### src/rtl/hlsm_loop_ctrl_if.sv
// hlsm_loop_ctrl_if
// Start/Done handshake bundle for the loop controller: operands, loop bounds,
// accumulated results and status. The controller connects through the slave
// modport. The requester, a top level or the testbench, uses master.
interface hlsm_loop_ctrl_if #(
    parameter int DATAW = 32,
    parameter int IW    = 8
);
    logic             Start;
    logic [DATAW-1:0] a;
    logic [DATAW-1:0] b;
    logic [DATAW-1:0] c;
    logic [IW-1:0]    Lo;
    logic [IW-1:0]    Hi;
    logic [DATAW-1:0] z;
    logic [DATAW-1:0] x;
    logic             Busy;
    logic             Done;

    modport master (
        output Start, a, b, c, Lo, Hi,
        input  z, x, Busy, Done
    );

    modport slave (
        input  Start, a, b, c, Lo, Hi,
        output z, x, Busy, Done
    );
endinterface

### src/rtl/hlsm_loop_ctrl.sv
// hlsm_loop_ctrl
// Loop-sequencing HLSM. It runs i from Lo up to, but not including, Hi.
// The loop body computes z += (a+b) and x += c. All of that arithmetic goes
// through one shared adder and one shared comparator, one operation per state.
// Optional feature: defining HLSM_ITER_LIMIT_EN caps the trip count at
// MAX_ITER iterations.
module hlsm_loop_ctrl #(
    parameter int DATAW    = 32,
    parameter int IW       = 8,
    parameter int MAX_ITER = 16
) (
    input  logic          Clk,
    input  logic          Rst,
    hlsm_loop_ctrl_if.slave bus
);

    // Width of the iteration counter. It only needs to reach MAX_ITER.
    localparam int NW = (MAX_ITER < 1) ? 1 : $clog2(MAX_ITER + 1);

    typedef enum logic [2:0] {
        S_IDLE   = 3'd0,
        S_INIT   = 3'd1,
        S_CHECK  = 3'd2,
        S_BODY1  = 3'd3,
        S_BODY2  = 3'd4,
        S_INCR   = 3'd5,
        S_FINISH = 3'd6
    } state_t;

    state_t state;
    state_t state_next;

    // Copies of the request taken in IDLE. Nothing after IDLE looks at bus inputs.
    logic [DATAW-1:0] a_cap;
    logic [DATAW-1:0] b_cap;
    logic [DATAW-1:0] c_cap;
    logic [IW-1:0]    lo_cap;
    logic [IW-1:0]    hi_cap;

    // Loop state. i is one bit wider than the bounds so it can never overflow at Hi = max.
    logic [DATAW-1:0]    d;
    logic [DATAW-1:0]    z_acc;
    logic [DATAW-1:0]    x_acc;
    logic signed [IW:0]  i;
    logic signed [IW:0]  hi_ext;
    logic [NW-1:0]       n;

    // Shared resources
    logic [DATAW-1:0] add_op_a;
    logic [DATAW-1:0] add_op_b;
    logic [DATAW-1:0] add_sum;
    logic             loop_go;
    logic             busy;
    logic             done;

    assign hi_ext  = {hi_cap[IW-1], hi_cap};
    assign add_sum = add_op_a + add_op_b;

    // Shared comparator: decides whether another iteration runs
`ifdef HLSM_ITER_LIMIT_EN
    assign loop_go = (i < hi_ext) && (n < NW'(MAX_ITER));
`else
    assign loop_go = (i < hi_ext);
`endif

    assign bus.z    = z_acc;
    assign bus.x    = x_acc;
    assign bus.Busy = busy;
    assign bus.Done = done;

    // State register; reset returns to IDLE regardless of Start
    always_ff @(posedge Clk) begin
        if (Rst) begin
            state <= S_IDLE;
        end else begin
            state <= state_next;
        end
    end

    // Next-state logic, status outputs and shared-adder operand steering
    always_comb begin
        state_next = state;
        busy       = 1'b1;
        done       = 1'b0;
        add_op_a   = '0;
        add_op_b   = '0;
        case (state)
            S_IDLE: begin
                busy = 1'b0;
                if (bus.Start) begin
                    state_next = S_INIT;
                end
            end
            S_INIT: begin
                add_op_a   = a_cap;
                add_op_b   = b_cap;
                state_next = S_CHECK;
            end
            S_CHECK: begin
                state_next = loop_go ? S_BODY1 : S_FINISH;
            end
            S_BODY1: begin
                add_op_a   = z_acc;
                add_op_b   = d;
                state_next = S_BODY2;
            end
            S_BODY2: begin
                add_op_a   = x_acc;
                add_op_b   = c_cap;
                state_next = S_INCR;
            end
            S_INCR: begin
                state_next = S_CHECK;
            end
            S_FINISH: begin
                done       = 1'b1;
                state_next = S_IDLE;
            end
            default: begin
                state_next = S_IDLE;
            end
        endcase
    end

    // Datapath registers: capture in IDLE, then one adder result per state
    always_ff @(posedge Clk) begin
        if (Rst) begin
            a_cap  <= '0;
            b_cap  <= '0;
            c_cap  <= '0;
            lo_cap <= '0;
            hi_cap <= '0;
            d      <= '0;
            z_acc  <= '0;
            x_acc  <= '0;
            i      <= '0;
            n      <= '0;
        end else begin
            case (state)
                S_IDLE: begin
                    if (bus.Start) begin
                        a_cap  <= bus.a;
                        b_cap  <= bus.b;
                        c_cap  <= bus.c;
                        lo_cap <= bus.Lo;
                        hi_cap <= bus.Hi;
                    end
                end
                S_INIT: begin
                    d     <= add_sum;
                    i     <= {lo_cap[IW-1], lo_cap};
                    z_acc <= '0;
                    x_acc <= '0;
                    n     <= '0;
                end
                S_BODY1: begin
                    z_acc <= add_sum;
                end
                S_BODY2: begin
                    x_acc <= add_sum;
                end
                S_INCR: begin
                    i <= i + {{IW{1'b0}}, 1'b1};
                    n <= n + NW'(1);
                end
                default: begin
                end
            endcase
        end
    end

endmodule

### src/flat_wrapper.sv
// flat-port wrapper written by rule: the top's interface ports become plain ports
module hlsm_loop_ctrl_flat 
#(
    parameter int DATAW    = 32,
    parameter int IW       = 8,
    parameter int MAX_ITER = 16
)
  (Clk, Rst, bus_Start, bus_a, bus_b, bus_c, bus_Lo, bus_Hi, bus_z, bus_x, bus_Busy, bus_Done);
  hlsm_loop_ctrl_if #(.DATAW(DATAW), .IW(IW)) bus_i ();
  input  logic Clk;
  input  logic Rst;
  input wire logic [$bits(bus_i.Start)-1:0] bus_Start;
  input wire logic [$bits(bus_i.a)-1:0] bus_a;
  input wire logic [$bits(bus_i.b)-1:0] bus_b;
  input wire logic [$bits(bus_i.c)-1:0] bus_c;
  input wire logic [$bits(bus_i.Lo)-1:0] bus_Lo;
  input wire logic [$bits(bus_i.Hi)-1:0] bus_Hi;
  output wire logic [$bits(bus_i.z)-1:0] bus_z;
  output wire logic [$bits(bus_i.x)-1:0] bus_x;
  output wire logic [$bits(bus_i.Busy)-1:0] bus_Busy;
  output wire logic [$bits(bus_i.Done)-1:0] bus_Done;
  assign bus_i.Start = bus_Start;
  assign bus_i.a = bus_a;
  assign bus_i.b = bus_b;
  assign bus_i.c = bus_c;
  assign bus_i.Lo = bus_Lo;
  assign bus_i.Hi = bus_Hi;
  assign bus_z = bus_i.z;
  assign bus_x = bus_i.x;
  assign bus_Busy = bus_i.Busy;
  assign bus_Done = bus_i.Done;
  hlsm_loop_ctrl #(.DATAW(DATAW), .IW(IW), .MAX_ITER(MAX_ITER)) u_core (.Clk(Clk), .Rst(Rst), .bus(bus_i));
endmodule
### config.mk
export PLATFORM = asap7
export DESIGN_NAME = hlsm_loop_ctrl_flat
export DESIGN_NICKNAME = d
export VERILOG_FILES = /design/src/rtl/hlsm_loop_ctrl_if.sv /design/src/rtl/hlsm_loop_ctrl.sv /design/src/flat_wrapper.sv
export SDC_FILE = /design/constraint.sdc
export NUM_CORES = 1
export LEC_CHECK = 0
export BUFFER_PORTS_ARGS = -buffer_cell BUFx2_ASAP7_75t_R
export CELL_PAD_IN_SITES_DETAIL_PLACEMENT = 0
export CELL_PAD_IN_SITES_GLOBAL_PLACEMENT = 1
export CORE_MARGIN = 1
export CORE_UTILIZATION = 40
export CORNER = BC
export CTS_CLUSTER_SIZE = 16
export DETAILED_ROUTE_END_ITERATION = 8
export HOLD_SLACK_MARGIN = 15.0
export PLACE_DENSITY_LB_ADDON = 0.1
export RECOVER_POWER = 100
export SYNTH_ARGS = -nofsm -noshare
export SYNTH_HDL_FRONTEND = slang
export SYNTH_SLANG_ARGS = --single-unit
### constraint.sdc
# times in ps, capacitances in fF
create_clock -name Clk -period 990 [get_ports Clk]
set_input_delay 99 -clock Clk [delete_from_list [all_inputs] [get_ports Clk]]
set_output_delay 99 -clock Clk [all_outputs]
set_load 5 [all_outputs]
==> results by group <==
Placement
  – # placed instances: approximately 1800
  – Cell Area, Placed: 207 sq um
  – HPWL after DPL: between 3000 and 4000 microns
  – Pre-CTS setup slack: approximately 400 ps
  – Final estimated routing congestion in global placement: 0.579
  – I/O Buffers: between 150 and 200

Pwr
  – Sw power: 355 uW
  – Logic pwr share: 0.344
  – Reg power frac: 0.403
  – Pwr dens: 5110 nW/um^2
  – Clock power frac: 0.253
  – Leakage: around 140 nW
  – Peak supply drop: 1980 uV
  – Pint: slightly above 700 uW
  – Switching share of power: 0.328

Cells and area
  – Layout area overhead: 7.45%
  – Post-layout util: 0.437
  – Finished Layout Cells: 1775
  – Layout Nets: 1728
  – Share of post-route cells with drive strength above 1: 0.415
  – Finished Cell Area: around 210 sq um
  – Diodes inserted: 0

STA
  – Setup-failing EPs final: 0
  – Fmax: between 1000 and 1500 MHz
  – Setup TNS: 0 ps
  – Slew headroom: -0.172
  – Max Slew Vio Count: 161
  – Period utilization: 0.740
  – Final hold viol count: 0
  – Final min period: around 730 ps
  – Worst Skew: 7.44 ps
  – Slew at the pin closest to its max-slew limit: 375 ps
  – Final setup margin: 258 ps
  – RSZ-0062 raised after global routing: false

Yosys
  – FF+latch count, synth: 220
  – Syn Nets: 1632
  – Synth warnings: 1
  – Primary FF master, synth: DFFHQNx1
  – Share of synthesized cell area in full adder, half adder and majority cells: 0.0137
  – Synth unique cells: 51
  – Async SR Flop Fraction: 0
  – Post-Syn Area: 197 sq um
  – Sequential area share after synthesis: 0.326
  – XOR/XNOR share of the synthesized area: 0.0549
  – Simple-gate share of the synthesized area: 0.220
  – Cells after Synth: 1516
  – Top cells by area, synth: DFFHQNx1, NAND2x1, OA211x2, OAI22x1, AND2x2
  – Syn avg cell area: 0.130 sq um
  – Cell taking the most area after synthesis: DFFHQNx1
  – Largest family of logic cells by synthesized area: compound AO/OA/AOI/OAI gates
  – Area share of the largest cell type after synthesis: 0.326
  – Compound-cell area share of the yosys netlist: 0.314

Critical path
  – CP max-delay cell: NAND2x1
  – Crit path capture type: flop
  – Worst setup SP type: flop
  – Levels on crit path: 5
  – Crit Path Class: reg -> reg
  – Crit path largest cell delay: 153 ps
  – Crit-path leading delay family: simple AND/OR/NAND/NOR gates
  – Worst path required time: ~1000 ps
  – CP Cell Sequence: BUFx2 -> AND3x1 -> NAND2x1 -> BUFx2 -> OA211x2
  – Critical Path AT: approximately 780 ps
  – Reg2reg path depth: 5
  – Worst path bufs/invs: 2
  – Worst-path fanout max: 87
  – Cell mode on critical path: BUFx2

Routing
  – Drt pass-1 iters: 4
  – Post-route DRC: 0
  – Initial drt markers: 340
  – Drt wl/cell: around 2.8 microns
  – Post-route ant nets: 0
  – Drt via density: 8.09
  – Final wirelength: 5030 microns
  – Vias: 14400

Floorplanning
  – Die Y: 24.2 microns
  – I/O pin cnt: 181
  – Die W: 24.2 microns
  – Die Area: 585 sq um
  – Starting density of the core: 0.407
  – Core area: 484 sq um
  – # rows: 81

Hold path
  – WHS Path Cells: 1
  – Hold WC Path Type: reg -> reg

Clock network
  – Htree depth: 1
  – Hold buffer count at cts: 0
  – PostCTS Resize Cnt: 0
  – CTS root buf: BUFx8
  – CTS tree: built
  – Cts bufs inserted: 17
  – CTS max path bufs: 3
  – CTS Sinks: between 200 and 250
  – Clk pin slew, worst setup/hold paths: about 13 ps
  – Post-CTS Setup Repair Bufs: 0
  – Clock Latency Late Sink: between 60 and 70 ps

Status
  – Failing checks: capacitance limit, slew limit
  – Status: complete, but fails checks

Global route
  – Largest net degree at the start of global routing: 98
  – Vias in the first global route: ~13000
  – Tot GR Track Use: 0.101
  – Global route overflow: 0
  – Global-route wire length before repair: 7510 microns

Flow run
  – Max-cap violations: 1
## cell usage in the layout (no fill, tap or decap), types with 3 or more instances in the layout
| master | count |
|---|---|
| AND2x2 | 121 |
| AND3x1 | 23 |
| AND4x1 | 20 |
| AO21x1 | 88 |
| AO221x1 | 9 |
| AO22x1 | 9 |
| AO31x2 | 4 |
| AO32x1 | 22 |
| AOI211x1 | 12 |
| AOI21x1 | 27 |
| AOI22x1 | 5 |
| BUFx16f | 14 |
| BUFx2 | 186 |
| BUFx8 | 3 |
| DFFHQNx1 | 220 |
| INVx1 | 109 |
| MAJx2 | 19 |
| NAND2x1 | 204 |
| NAND3x1 | 4 |
| NOR2x1 | 32 |
| NOR3x1 | 3 |
| OA211x2 | 150 |
| OA21x2 | 38 |
| OA221x2 | 3 |
| OA222x2 | 3 |
| OA22x2 | 25 |
| OA31x2 | 5 |
| OAI21x1 | 24 |
| OAI22x1 | 74 |
| OR2x2 | 17 |
| OR3x1 | 39 |
| OR4x1 | 12 |
| XNOR2x1 | 3 |
| XNOR2x2 | 33 |
| XOR2x2 | 30 |
## power groups by stage
stage	Clock [mW]	Sequential, mW	Combinational (mW)
global placement	0	0.447	0.357
floorplan	0	0.435	0.324
CTS	0.278	0.437	0.359
global route	0.289	0.438	0.389
finish	0.274	0.436	0.372
detailed placement	0	0.446	0.358
## logic make-up (layout without fill, tap and decap cells)
| group | Yosys count | after routing |
|---|---|---|
| AND/OR/NAND/NOR | 482 | 482 |
| buffers and inverters | 223 | 320 |
| XOR/XNOR | 67 | 67 |
| adder cells (fa/ha/maj) | 20 | 20 |
| AO/OA/AOI/OAI | 504 | 504 |
| flip-flops | 220 | 220 |
## worst reg2reg max path, delay by kind of cell (launching register included)
kind                   cells  stage delay (ps)
AOI/OAI and AO/OA          1              135
DFF                        1              116
and+or+nand+nor            2              247
buffers and inverters      2              219
## flip-flops by register name (all words and copies together) (netlist names)
| name | cells |
|---|---|
| u_core.bus.z | 32 |
| u_core.lo_cap | 8 |
| u_core.i | 9 |
| u_core.a_cap | 32 |
| u_core.state | 3 |
| u_core.d | 32 |
| u_core.c_cap | 32 |
| u_core.bus.x | 32 |
| u_core.b_cap | 32 |
| u_core.hi_cap | 8 |
## per-layer routing
metal / global-route usage / vias to the layer above / wire length, microns
M3: 0.207 / 607 / 2470
M1: - / 5545 / -
M5: 0.0181 / 0 / 146
M6: 0 / 0 / 0
M7: 0 / - / 0
M2: 0.242 / 8072 / 2110
M4: 0.0224 / 134 / 313
## through the flow
stage          power, mW  hold WS [ps]
2_1_floorplan      0.759          34.6
3_3_place_gp       0.804          35.6
3_5_place_dp       0.804          35.7
4_1_cts             1.07          36.3
5_1_grt             1.12          37.1
6_report            1.08          36.0
## cells in the mapped netlist, types with 30 or more instances
cell / n
INVx1: 110
OAI22x1: 74
DFFHQNx1: 220
XNOR2x2: 33
OA211x2: 150
AO21x1: 88
NAND2x1: 205
NOR2x1: 32
BUFx2: 84
AND2x2: 121
XOR2x2: 30
OR3x1: 39
OA21x2: 38
## path summary, 6_finish.rpt
kind                    start                to  slack, ps
max reg2reg   u_core.state[1]  u_core.c_cap[15]        258
min reg2reg  u_core.bus.x[18]  u_core.bus.x[18]         36
max           u_core.state[1]  u_core.c_cap[15]        258
min          u_core.bus.x[18]  u_core.bus.x[18]         36
## area by class of cell
class,count,area [sq um]
well taps,162,4.72
clock buffers,18,5.09
flip-flops and latches,220,64.2
fillers,2540,273
repair buffers,187,13.7
inverters,113,5.12
multi-input cells,1073,119
clock inverters,2,0.219
(Power assumes the default switching activity.)
